`src/rtl/fpu_result_stage.sv`:
```
//------------------------------------------------------------------------------
// fpu_result_stage : registered writeback stage for the add/sub unit, with a
// 2-entry skid buffer, IEEE-754 class tagging, sticky flags and retire counter.
// Revision: 1.0
//------------------------------------------------------------------------------
`default_nettype none

module fpu_result_stage #(
   parameter int CNT_W = 16
) (
   input  logic             clk,
   input  logic             rst,
   input  logic             in_valid,
   output logic             in_ready,
   input  logic [63:0]      in_result,
   input  logic             in_invalid,
   input  logic             in_op,
   output logic             out_valid,
   input  logic             out_ready,
   output logic [63:0]      out_result,
   output logic             out_invalid,
   output logic             out_op,
   output logic [4:0]       out_class,
   output logic [3:0]       sticky_flags,
   output logic [CNT_W-1:0] op_count,
   input  logic             clear_stats
);

   typedef enum logic [1:0] {
      EMPTY = 2'd0,
      ONE   = 2'd1,
      FULL  = 2'd2
   } state_t;

   localparam logic [CNT_W-1:0] CNT_MAX = {CNT_W{1'b1}};

   // Entry layout: {result[63:0], invalid, op, class[4:0]}
   state_t             state_q, state_d;
   logic [70:0]        main_q, main_d;
   logic [70:0]        skid_q, skid_d;
   logic               in_ready_q;
   logic [3:0]         flags_q, flags_d;
   logic [CNT_W-1:0]   cnt_q, cnt_d;
   logic [70:0]        in_ent;
   logic               accept;
   logic               retire;

   function automatic logic [4:0] classify(input logic [63:0] w);
      logic [10:0] e;
      logic        f_nz;
      e    = w[62:52];
      f_nz = |w[51:0];
      if (e == 11'h7FF)  classify = f_nz ? 5'b10000 : 5'b01000;
      else if (e == '0)  classify = f_nz ? 5'b00010 : 5'b00100;
      else               classify = 5'b00001;
   endfunction

   assign in_ent = {in_result, in_invalid, in_op, classify(in_result)};
   assign accept = in_valid & in_ready_q;
   assign retire = (state_q != EMPTY) & out_ready;

   always_comb begin
      state_d = state_q;
      main_d  = main_q;
      skid_d  = skid_q;
      case (state_q)
         EMPTY: begin
            if (accept) begin
               main_d  = in_ent;
               state_d = ONE;
            end
         end
         ONE: begin
            if (accept && retire) begin
               main_d = in_ent;
            end else if (accept) begin
               skid_d  = in_ent;
               state_d = FULL;
            end else if (retire) begin
               state_d = EMPTY;
            end
         end
         FULL: begin
            if (retire) begin
               main_d  = skid_q;
               state_d = ONE;
            end
         end
         default: state_d = EMPTY;
      endcase
   end

   // Clear happens first so a same-cycle retire still contributes.
   always_comb begin
      flags_d = clear_stats ? 4'b0000 : flags_q;
      cnt_d   = clear_stats ? '0 : cnt_q;
      if (retire) begin
         flags_d = flags_d | {main_q[6], main_q[4], main_q[3], main_q[1]};
         if (cnt_d != CNT_MAX) cnt_d = cnt_d + 1'b1;
      end
   end

   always_ff @(posedge clk) begin
      if (rst) begin
         state_q    <= EMPTY;
         main_q     <= '0;
         skid_q     <= '0;
         in_ready_q <= 1'b1;
         flags_q    <= 4'b0000;
         cnt_q      <= '0;
      end else begin
         state_q    <= state_d;
         main_q     <= main_d;
         skid_q     <= skid_d;
         in_ready_q <= (state_d != FULL);
         flags_q    <= flags_d;
         cnt_q      <= cnt_d;
      end
   end

   assign in_ready     = in_ready_q;
   assign out_valid    = (state_q != EMPTY);
   assign out_result   = main_q[70:7];
   assign out_invalid  = main_q[6];
   assign out_op       = main_q[5];
   assign out_class    = main_q[4:0];
   assign sticky_flags = flags_q;
   assign op_count     = cnt_q;

endmodule

`default_nettype wire

```
`config.mk`:
```
export PLATFORM = ihp-sg13g2
export DESIGN_NAME = fpu_result_stage
export DESIGN_NICKNAME = d
export VERILOG_FILES = /design/src/rtl/fpu_result_stage.sv
export SDC_FILE = /design/constraint.sdc
export NUM_CORES = 1
export LEC_CHECK = 0
export ABC_AREA = 1
export CAP_MARGIN = 20
export CELL_PAD_IN_SITES_DETAIL_PLACEMENT = 1
export CELL_PAD_IN_SITES_GLOBAL_PLACEMENT = 1
export CORE_ASPECT_RATIO = 1.1
export CORE_MARGIN = 20
export CORE_UTILIZATION = 53
export DETAILED_ROUTE_END_ITERATION = 7
export DONT_BUFFER_PORTS = 1
export PLACE_DENSITY_LB_ADDON = 0.05
export SETUP_SLACK_MARGIN = 0.5
export SYNTH_ARGS = -nofsm -noshare
export SYNTH_HDL_FRONTEND = slang
export SYNTH_SLANG_ARGS = --single-unit
```
`constraint.sdc`:
```
create_clock -name clk -period 2.6 [get_ports clk]
set_clock_uncertainty 0.1 [all_clocks]
set_input_delay 0.78 -clock clk [delete_from_list [all_inputs] [get_ports clk]]
set_output_delay 0.78 -clock clk [all_outputs]
set_load 0.02 [all_outputs]
```
==> impl_metrics.csv, run 1 <==
group,metric,value,unit
synthesis,netlist_instances,902,
placement,gp_congestion,0.5452,
cts,clk_pin_slew_worst_paths,0.03,ns
final_layout,n_antenna_cell,0,
grt,grt_pass1_wl,48890,µm
cts,cts.path.max_buffers,3,
power_and_ir_drop,combPwrFrac,4.2,%
sta,max_slew_margin,84.23,%
synthesis,synth_area,14380,µm²
floorplanning,initial_utilization,54.04,%
cts,htreeDepth,5,
sta,rsz0062_at_grt,"false",
power_and_ir_drop,p_clk_share,40.0,%
cts,cts_sinks,165,
cts,cts_setup_buffers,0,
worst_setup_path,critPathKind,"register to register",
cts,cts_buffers,49,
sta,setup_viol,0,
sta,hold_viol_final,0,
grt,antenna_found_initial,0,
worst_setup_path,worstPathArrival,1.95,ns
worst_setup_path,cp-end-kind,"register",
sta,tightest_slew,0.3954,ns
power_and_ir_drop,p_per_area,386.1,nW/µm²
placement,port_buffers,0,
power_and_ir_drop,peakVddDrop,3.533,mV
cts,holdBufCountCts,0,
sta,setup_tns,0,ns
worst_setup_path,cp_max_fo,8,
synthesis,ys.flop_type,"dfrbpq_1",
sta,drv_fanout,1,
grt,grt_max_degree,23,
floorplanning,die_x,197.1,µm
worst_setup_path,timing.rr.end,"main_q[52]$_SDFFE_PP0P_",
detailed_routing,antenna_left,0,
job,maxCapViolations,0,
power_and_ir_drop,p_sw,1.154,mW
final_layout,most-common-layout-cells,"a21oi_1, dfrbpq_1, tiehi",
synthesis,syn_area_per_cell,15.95,µm²
worst_setup_path,cp.required,2.74,ns
synthesis,ys_types,35,
floorplanning,fp.dieArea,41930,µm²
hold_path,hold_class,"register to register",
detailed_routing,drt_iter0_markers,266,
detailed_routing,vias_per_cell,5.806,
sta,holdWs,0.1896,ns
synthesis,netlist_top_cells_area,"dfrbpq_1, a21oi_1, o21ai_1",
power_and_ir_drop,pwr-share-seq,55.8,%
synthesis,yosysSeqAreaShare,56.19,%
floorplanning,io-pin-count,164,
sta,period_share,69.58,%
sta,slew_viol_final,0,
detailed_routing,drtPass1Iterations,4,
placement,placed_cell_area,15760,µm²
sta,fmax,552.8,MHz
outcome,outcome,"finished, violations left",
final_layout,design_area,17290,µm²
outcome,violations,"max-fanout violations",
power_and_ir_drop,swShare,17.28,%
grt,grt_pass1_vias,7150,
worst_setup_path,worstSetupStartpoint,"state_q[1]$_SDFF_PP0_",
grt,grt_usage,10.05,%
power_and_ir_drop,fin_total_pwr,6.678,mW
cts,cts_tree,"done",
final_layout,drive_above_1_share,7.118,%
synthesis,yosys_warnings,1,
power_and_ir_drop,internal_power,5.523,mW
floorplanning,die_h,212.8,µm
detailed_routing,finalWirelength,31150,µm
worst_setup_path,r2r_cells,10,
worst_setup_path,worstSetupEndpoint,"main_q[52]$_SDFFE_PP0P_",
cts,clock_latency,0.37,ns
synthesis,synth_top_cell_by_area,"dfrbpq_1",
final_layout,finalNetCount,1220,
grt,grt-ovfl-total,0,
power_and_ir_drop,leakage,550.5,nW
placement,dpl.hpwl,24280,µm
final_layout,layout_commonest_cell,"a21oi_1",
cts,ctsResizeCount,0,
worst_setup_path,rrSetupSlack,0.79,ns
floorplanning,rows,45,
sta,fin_crit,1.809,ns
detailed_routing,post_drt_wl_per_cell,27.04,µm
synthesis,synth_top_area_share,56.19,%
final_layout,area_growth,20.22,%
floorplanning,core_region_area,26620,µm²
detailed_routing,vias,6689,
cts,clockRootBuffer,"buf_8",
worst_setup_path,r2r-start,"state_q[1]$_SDFF_PP0_",
floorplanning,num_tap_cells,0,
worst_setup_path,start_kind,"register",
detailed_routing,drc,0,
synthesis,ys_seq_elements,165,
[worst max-delay path, stage by stage (launching register included)]
cell	delay, ns
dfrbpq_1	0.21
inv_1	0.06
nor2_1	0.19
buf_1	0.21
nand2_1	0.08
nand2_1	0.10
buf_2	0.15
buf_1	0.20
buf_1	0.20
o21ai_1	0.09
a21oi_1	0.08
[final cells by class]
class / instances / area, µm²
fillers: 1774 / 9324
clock buffers: 49 / 1504
clock inverters: 5 / 27.22
flip-flops and latches: 165 / 8083
repair buffers: 100 / 753.0
tie cells: 165 / 1198
multi-input cells: 577 / 5211
inverters: 91 / 517.1
[through the flow]
step / worst slack [ns] / util, % / instances
global placement: 0.5306 / 59.22 / 1098
floorplan: 0.7461 / - / 1066
detailed placement: 0.4615 / 59.22 / 1098
finish: 0.7910 / 64.97 / 1152
CTS: 0.7436 / 64.97 / 1152
global route: 0.5696 / 64.97 / 1152
[per-layer routing]
layer	GRT usage (%)	vias to the layer above	wire (µm)
Metal4	0.2344	0	660
Metal1	-	3538	-
Metal5	0	-	0
Metal2	25.44	3068	16850
Metal3	15.67	83	13640
[how the worst min path moves through the flow]
stage                             from                 endpoint  slack, ns  cells past startpoint
6_report       skid_q[57]$_SDFFE_PP0P_  skid_q[57]$_SDFFE_PP0P_       0.19                      2
5_1_grt        skid_q[35]$_SDFFE_PP0P_  skid_q[35]$_SDFFE_PP0P_       0.21                      2
3_3_place_gp   skid_q[20]$_SDFFE_PP0P_  skid_q[20]$_SDFFE_PP0P_       0.18                      2
2_1_floorplan  skid_q[18]$_SDFFE_PP0P_  skid_q[18]$_SDFFE_PP0P_       0.17                      2
4_1_cts        skid_q[54]$_SDFFE_PP0P_  skid_q[54]$_SDFFE_PP0P_       0.19                      2
3_5_place_dp   skid_q[54]$_SDFFE_PP0P_  skid_q[54]$_SDFFE_PP0P_       0.18                      2
[power by group through the flow]
stage,Sequential [mW],Clock (mW),Combinational (mW)
6_report,3.73,2.67,0.280
4_1_cts,3.73,2.69,0.275
3_3_place_gp,3.76,0,0.262
2_1_floorplan,3.72,0,0.210
5_1_grt,3.74,2.81,0.325
3_5_place_dp,3.76,0,0.271
[Yosys cell counts (all sizes together) (5+ instances only)]
library cell	instances
a21oi	232
dfrbpq	165
o21ai	144
nor2	97
inv	91
buf	68
nand2	31
nand3	14
nor3	10
nor4	10
nand4	9
nor2b	7
a22oi	5
[cells by family (layout without fill, tap and decap cells)]
kind of cell	Yosys count	after routing	synth area share [%]
AO/OA/AOI/OAI	382	382	24.56
XOR/XNOR	6	6	0.6055
buffers and inverters	159	245	7.530
flip-flops	165	165	56.19
other	1	165	0.05045
AND/OR/NAND/NOR	189	189	11.06
[registers in the layout, indices dropped and copies added, names as in the netlist]
name	cells
main_q	71
state_q	2
sticky_flags	4
in_ready	1
skid_q	71
op_count	16
No activity file was read; power rests on OpenSTA's default activity.
==> run 2, diff against run 1 <==
- ABC_AREA: 1 -> 0
- CORE_UTILIZATION: 53 -> 50
- clock period: 2.6 -> 1.72 ns (I/O delays scaled with it)
==> run 2 against run 1 <==
Net effect: the flow still finishes with violations (max-fanout violations); die area is 8.3% higher; cell count grew 3.3%; sequential cell count stayed put; area after synthesis is 4.1% higher; via count up 18%; clock power up 55%; sequential power grew 54%; maximum frequency grew 26%; non-clock buffer count increased by 61; critical endpoint is now op_count[3]$_SDFF_PP0_; largest power group unchanged.
==> impl_metrics.csv, run 2 <==
group,metric,value,unit
outcome,outcome,"finished, violations left",
outcome,violations,"max-fanout violations",
floorplanning,fp.dieArea,45410,µm²
detailed_routing,vias_per_cell,6.640,
synthesis,synth_most_common_cell,"dfrbpq_1",
detailed_routing,drc,0,
sta,max_slew_margin,86.21,%
synthesis,netlist_top_cells_area,"dfrbpq_1, mux2_1, nand2_1",
floorplanning,die_h,221.5,µm
power_and_ir_drop,leakage,512.0,nW
power_and_ir_drop,peakVddDrop,9.985,mV
final_layout,drive_above_1_share,50.25,%
synthesis,synth_area,14970,µm²
detailed_routing,vias,7902,
synthesis,synth_top_area_share,53.98,%
detailed_routing,drt_iter0_markers,649,
synthesis,yosysSeqAreaShare,53.98,%
sta,tightest_slew,0.3457,ns
synthesis,yosys_warnings,1,
cts,cts_tree,"done",
final_layout,n_antenna_cell,0,
hold_path,hold_class,"input pin to register",
worst_setup_path,critPathSlowestCell,"dfrbpq_2",
floorplanning,rows,47,
final_layout,design_area,22480,µm²
grt,grt_pass1_wl,55450,µm
synthesis,ys_types,34,
grt,grt_usage,10.73,%
cts,cts_sinks,165,
worst_setup_path,worstPathArrival,1.57,ns
placement,placed_cell_area,16210,µm²
grt,grt_pass1_vias,7302,
cts,clockRootBuffer,"buf_8",
worst_setup_path,critPathKind,"register to register",
cts,clock_latency,0.39,ns
detailed_routing,antenna_left,0,
synthesis,synth_common_cells,"dfrbpq_1, nand2_1, nor2_1",
worst_setup_path,path_cells,"o21ai_1, buf_2, nor3_2, buf_2, nand4_1, buf_4, o21ai_1",
sta,rsz0062_at_grt,"true",
cts,clk_pin_slew_worst_paths,0.04,ns
final_layout,area_growth,50.14,%
worst_setup_path,cp.required,1.85,ns
worst_setup_path,cp-end-kind,"register",
synthesis,synth_top_cell_by_area,"dfrbpq_1",
synthesis,syn_area_per_cell,17.13,µm²
final_layout,finalNetCount,1258,
placement,gp_congestion,0.5346,
power_and_ir_drop,p_per_area,493.4,nW/µm²
final_layout,most-common-layout-cells,"tiehi, nor2_2, nand2_2, dfrbpq_2, buf_8",
final_layout,final_util,76.86,%
detailed_routing,drtPass1Iterations,5,
sta,fmax,693.9,MHz
worst_setup_path,critical_path.max_stage_delay,0.22,ns
floorplanning,die_x,205,µm
worst_setup_path,start_kind,"register",
cts,holdBufCountCts,0,
floorplanning,initial_utilization,51.19,%
grt,grt-ovfl-total,0,
synthesis,ys_seq_elements,165,
sta,drv_fanout,1,
sta,period_share,83.79,%
cts,cts_buffers,49,
cts,htreeDepth,5,
grt,grt_max_degree,152,
floorplanning,io-pin-count,164,
placement,dp_slack,-0.01697,ns
floorplanning,core_region_area,29250,µm²
worst_setup_path,cp_max_fo,5,
sta,slew_viol_final,0,
placement,dpl.hpwl,25060,µm
sta,setup_slack,0.2788,ns
detailed_routing,finalWirelength,47810,µm
synthesis,ys.flop_type,"dfrbpq_1",
sta,fin_crit,1.441,ns
synthesis,netlist_instances,874,
placement,port_buffers,0,
sta,setup_viol,0,
grt,antenna_found_initial,0,
job,maxCapViolations,0,
sta,hold_viol_final,0,
final_layout,layout_commonest_cell,"tiehi",
cts,cts.path.max_buffers,3,
detailed_routing,post_drt_wl_per_cell,40.17,µm
floorplanning,num_tap_cells,0,
-- run 2: cell count changes in the layout (fill, tap and decap cells not counted), moves of 59 or more --
cell      before  now
nor2_2         3   97
a21oi_2       10   69
mux2_1         0   69
dfrbpq_2       0   94
a21oi_1      222   17
dfrbpq_1     165   71
o21ai_1      144   14
inv_1         92   14
nand2_2        3   94
-- run 2: cell type report --
type / count / area [µm²]
flip-flops and latches: 165 / 8254
clock buffers: 49 / 1504
fillers: 1532 / 6768
multi-input cells: 634 / 7639
repair buffers: 161 / 3790
clock inverters: 5 / 27.22
inverters: 11 / 70.76
tie cells: 165 / 1198
-- run 2: power breakdown --
group | internal [mW] | switching (mW) | total (mW)
clock network | 2.77 | 1.36 | 4.13
logic | 0.662 | 0.559 | 1.22
registers | 5.51 | 0.227 | 5.74
-- run 2: worst max-delay path: cells and delay by family (launching register included) --
family | cells | cell delay, ns
and+or+nand+nor | 2 | 0.34
DFF | 1 | 0.22
buffers and inverters | 3 | 0.41
AOI/OAI and AO/OA | 2 | 0.21
-- run 2: cell families after synthesis --
family,Yosys count,share of synthesized area [%]
flip-flops,165,53.98
AO/OA/AOI/OAI,112,7.051
other,1,0.04847
XOR/XNOR,6,0.5816
AND/OR/NAND/NOR,447,24.94
multiplexers,69,8.361
buffers and inverters,74,5.041
-- run 2: final timing paths --
kind | cells after the start | slack, ns | from | to
hold reg to reg | 2 | 0.20 | skid_q[39]$_SDFFE_PP0P_ | skid_q[39]$_SDFFE_PP0P_
setup reg to reg | 7 | 0.28 | state_q[0]$_SDFF_PP0_ | op_count[3]$_SDFF_PP0_
hold / removal | 1 | 0.11 | rst | skid_q[13]$_SDFFE_PP0P_
setup / recovery | 7 | 0.28 | state_q[0]$_SDFF_PP0_ | op_count[3]$_SDFF_PP0_
-- run 2: stage by stage --
| stage | cells | TNS (ns) | total power [mW] | hold slack (ns) |
|---|---|---|---|---|
| 4_1_cts | 1156 | 0 | 10.68 | 0.1321 |
| 5_1_grt | 1190 | 0 | 11.35 | 0.1070 |
| 3_5_place_dp | 1047 | -0.06930 | 6.237 | 0.1860 |
| 6_report | 1190 | 0 | 11.09 | 0.1059 |
| 3_3_place_gp | 1046 | -0.05515 | 6.208 | 0.1744 |
| 2_1_floorplan | 1038 | 0 | 6.105 | 0.1629 |
-- run 2: metal layers --
metal / routed length, µm / vias to the layer above / track usage, %
Metal1: - / 3547 / -
Metal2: 27530 / 4048 / 28.79
Metal3: 18320 / 303 / 15.71
Metal4: 1956 / 4 / 0
Metal5: 4 / - / 0
-- run 2: repair_timing --
| item | CTS | global route |
|---|---|---|
| setup buffers | 55 | 34 |
| setup endpoints to repair | 248 | 249 |
| pin swaps | 108 | 134 |
| gates resized for setup | 369 | 273 |
==> run 3, diff against run 2 <==
- clock period: 1.72 -> 1.5 ns (I/O delays scaled with it)
==> run 3 against run 2 <==
Net effect: the run still ends with max-fanout violations unresolved; routed wire length is essentially flat; critical path depth grew 3; cell count grew 0.67%; core utilization shrank 0.57 points; non-clock buffer count grew 8; maximum frequency shrank 3.1%; power grew 15%; clock power grew 16%; highest routed layer unchanged.
==> impl_metrics.csv, run 3 (synthesis results as in run 2) <==
group,metric,value,unit
grt,antenna_found_initial,0,
worst_setup_path,cp.required,1.64,ns
floorplanning,io-pin-count,164,
detailed_routing,drtPass1Iterations,4,
detailed_routing,drc,0,
hold_path,min_from,"rst",
worst_setup_path,timing.rr.end,"skid_q[7]$_SDFFE_PP0P_",
cts,clk_pin_slew_worst_paths,0.03,ns
final_layout,n_antenna_cell,0,
final_layout,fin_cells,1198,
outcome,violations,"max-fanout violations",
grt,grt_max_degree,152,
final_layout,design_area,22320,µm²
detailed_routing,wl_metal4,2575,µm
floorplanning,core_region_area,29250,µm²
worst_setup_path,worstPathArrival,1.63,ns
grt,grt_usage,12.16,%
detailed_routing,antenna_left,0,
worst_setup_path,r2r-start,"state_q[1]$_SDFF_PP0_",
worst_setup_path,path_buf_inv,6,
worst_setup_path,crit_top_cell,"buf_2",
cts,clockRootBuffer,"buf_8",
worst_setup_path,cp-end-kind,"register",
sta,hold_viol_final,0,
sta,slew_viol_final,0,
hold_path,hold_depth,1,
detailed_routing,vias,7920,
grt,grt_pass1_vias,7791,
cts,cts_buffers,49,
power_and_ir_drop,peakVddDrop,9.042,mV
detailed_routing,finalWirelength,47790,µm
job,maxCapViolations,0,
placement,dpl.hpwl,25260,µm
worst_setup_path,r2r_cells,10,
sta,period_share,99.18,%
worst_setup_path,path_cells,"buf_2, nand3b_1, buf_2, buf_2, nor2b_2, buf_2, buf_16, buf_16, nand2_1, a21oi_2",
hold_path,hold_class,"input pin to register",
grt,grt-ovfl-total,0,
final_layout,drive_above_1_share,49.75,%
worst_setup_path,cp_max_fo,7,
detailed_routing,post_drt_wl_per_cell,39.89,µm
final_layout,fill_cells,1573,
final_layout,multiInputGateArea,7606,µm²
worst_setup_path,critPathSlowestCell,"dfrbpq_2",
floorplanning,rows,47,
detailed_routing,wl_metal3,17430,µm
worst_setup_path,critPathKind,"register to register",
floorplanning,fp.dieArea,45410,µm²
worst_setup_path,rrSetupSlack,0.01,ns
hold_path,hold_path_end,"op_count[7]$_SDFF_PP0_",
cts,cts.path.max_buffers,3,
power_and_ir_drop,leakage,512.4,nW
grt,grt_pass1_wl,62430,µm
cts,cts_sinks,165,
sta,rsz0062_at_grt,"true",
final_layout,finalNetCount,1266,
sta,setup_viol,0,
detailed_routing,drt_iter0_markers,593,
detailed_routing,wirelength_metal2,27760,µm
floorplanning,die_x,205,µm
floorplanning,num_tap_cells,0,
sta,fin_crit,1.488,ns
final_layout,final_util,76.29,%
placement,gp_congestion,0.5370,
sta,max_slew_margin,88.16,%
worst_setup_path,critical_path.max_stage_delay,0.20,ns
outcome,outcome,"finished, violations left",
worst_setup_path,path_delay_family,"buffers and inverters",
placement,placed_cell_area,16410,µm²
placement,port_buffers,0,
floorplanning,initial_utilization,51.19,%
sta,tightest_slew,0.2968,ns
final_layout,layout_commonest_cell,"tiehi",
cts,htreeDepth,5,
power_and_ir_drop,p_per_area,570.1,nW/µm²
detailed_routing,vias_per_cell,6.611,
final_layout,most-common-layout-cells,"tiehi, nor2_2, dfrbpq_2",
final_layout,area_growth,49.02,%
cts,clock_latency,0.38,ns
final_layout,ff_latch_area,8252,µm²
floorplanning,die_h,221.5,µm
sta,fmax,672.2,MHz
sta,drv_fanout,1,
placement,dpl.cell_count,1069,
worst_setup_path,start_kind,"register",
cts,cts_tree,"done",
-- run 3: worst max path at each step --
stage | start | slack (ns) | end | cells past startpoint
2_1_floorplan | out_ready | 0.12 | op_count[14]$_SDFF_PP0_ | 7
6_report | state_q[1]$_SDFF_PP0_ | 0.01 | skid_q[7]$_SDFFE_PP0P_ | 10
3_3_place_gp | in_result[0] | -0.11 | main_q[2]$_SDFFE_PP0P_ | 6
5_1_grt | state_q[1]$_SDFF_PP0_ | -0.11 | main_q[16]$_SDFFE_PP0P_ | 10
4_1_cts | state_q[0]$_SDFF_PP0_ | 0.16 | out_valid | 1
3_5_place_dp | in_result[0] | -0.11 | main_q[2]$_SDFFE_PP0P_ | 6
-- run 3: per-layer routing --
layer / up-vias / share of wire, % / track usage, %
Metal1: 3580 / - / -
Metal4: 2 / 5.4 / 0.7097
Metal2: 4013 / 58 / 33.82
Metal5: - / 0.061 / 0
Metal3: 325 / 36 / 16.33
-- run 3: layout make-up --
cell class,count,share of cell area [%]
inverters,11,0.2764
tie cells,165,5.366
clock inverters,5,0.1220
repair buffers,169,16.43
flip-flops and latches,165,36.98
clock buffers,49,6.740
multi-input cells,634,34.08
-- run 3: timing repair --
item | 4_1_cts | 5_1_grt
hold buffers | 0 | 0
gates resized for setup | 538 | 94
cloned | 0 | 0
setup buffers | 57 | 18
setup endpoints to repair | 256 | 256
pin swaps | 184 | 78
-- run 3: through the flow --
step	power (mW)	worst slack [ns]	TNS (ns)	hold slack, ns
after floorplan	7.006	0.1213	0	0.1629
after global placement	7.147	-0.1133	-0.6822	0.1782
after detailed placement	7.174	-0.1090	-1.629	0.1849
after CTS	12.34	0.1599	0	0.05682
after global routing	13.01	-0.1108	-1.236	0.04350
final	12.72	0.01228	0	0.05159
-- run 3: report_power, final --
group	switching (mW)	internal, mW
clock network	1.61	3.18
registers	0.257	6.32
logic	0.630	0.732
total	2.49	10.2
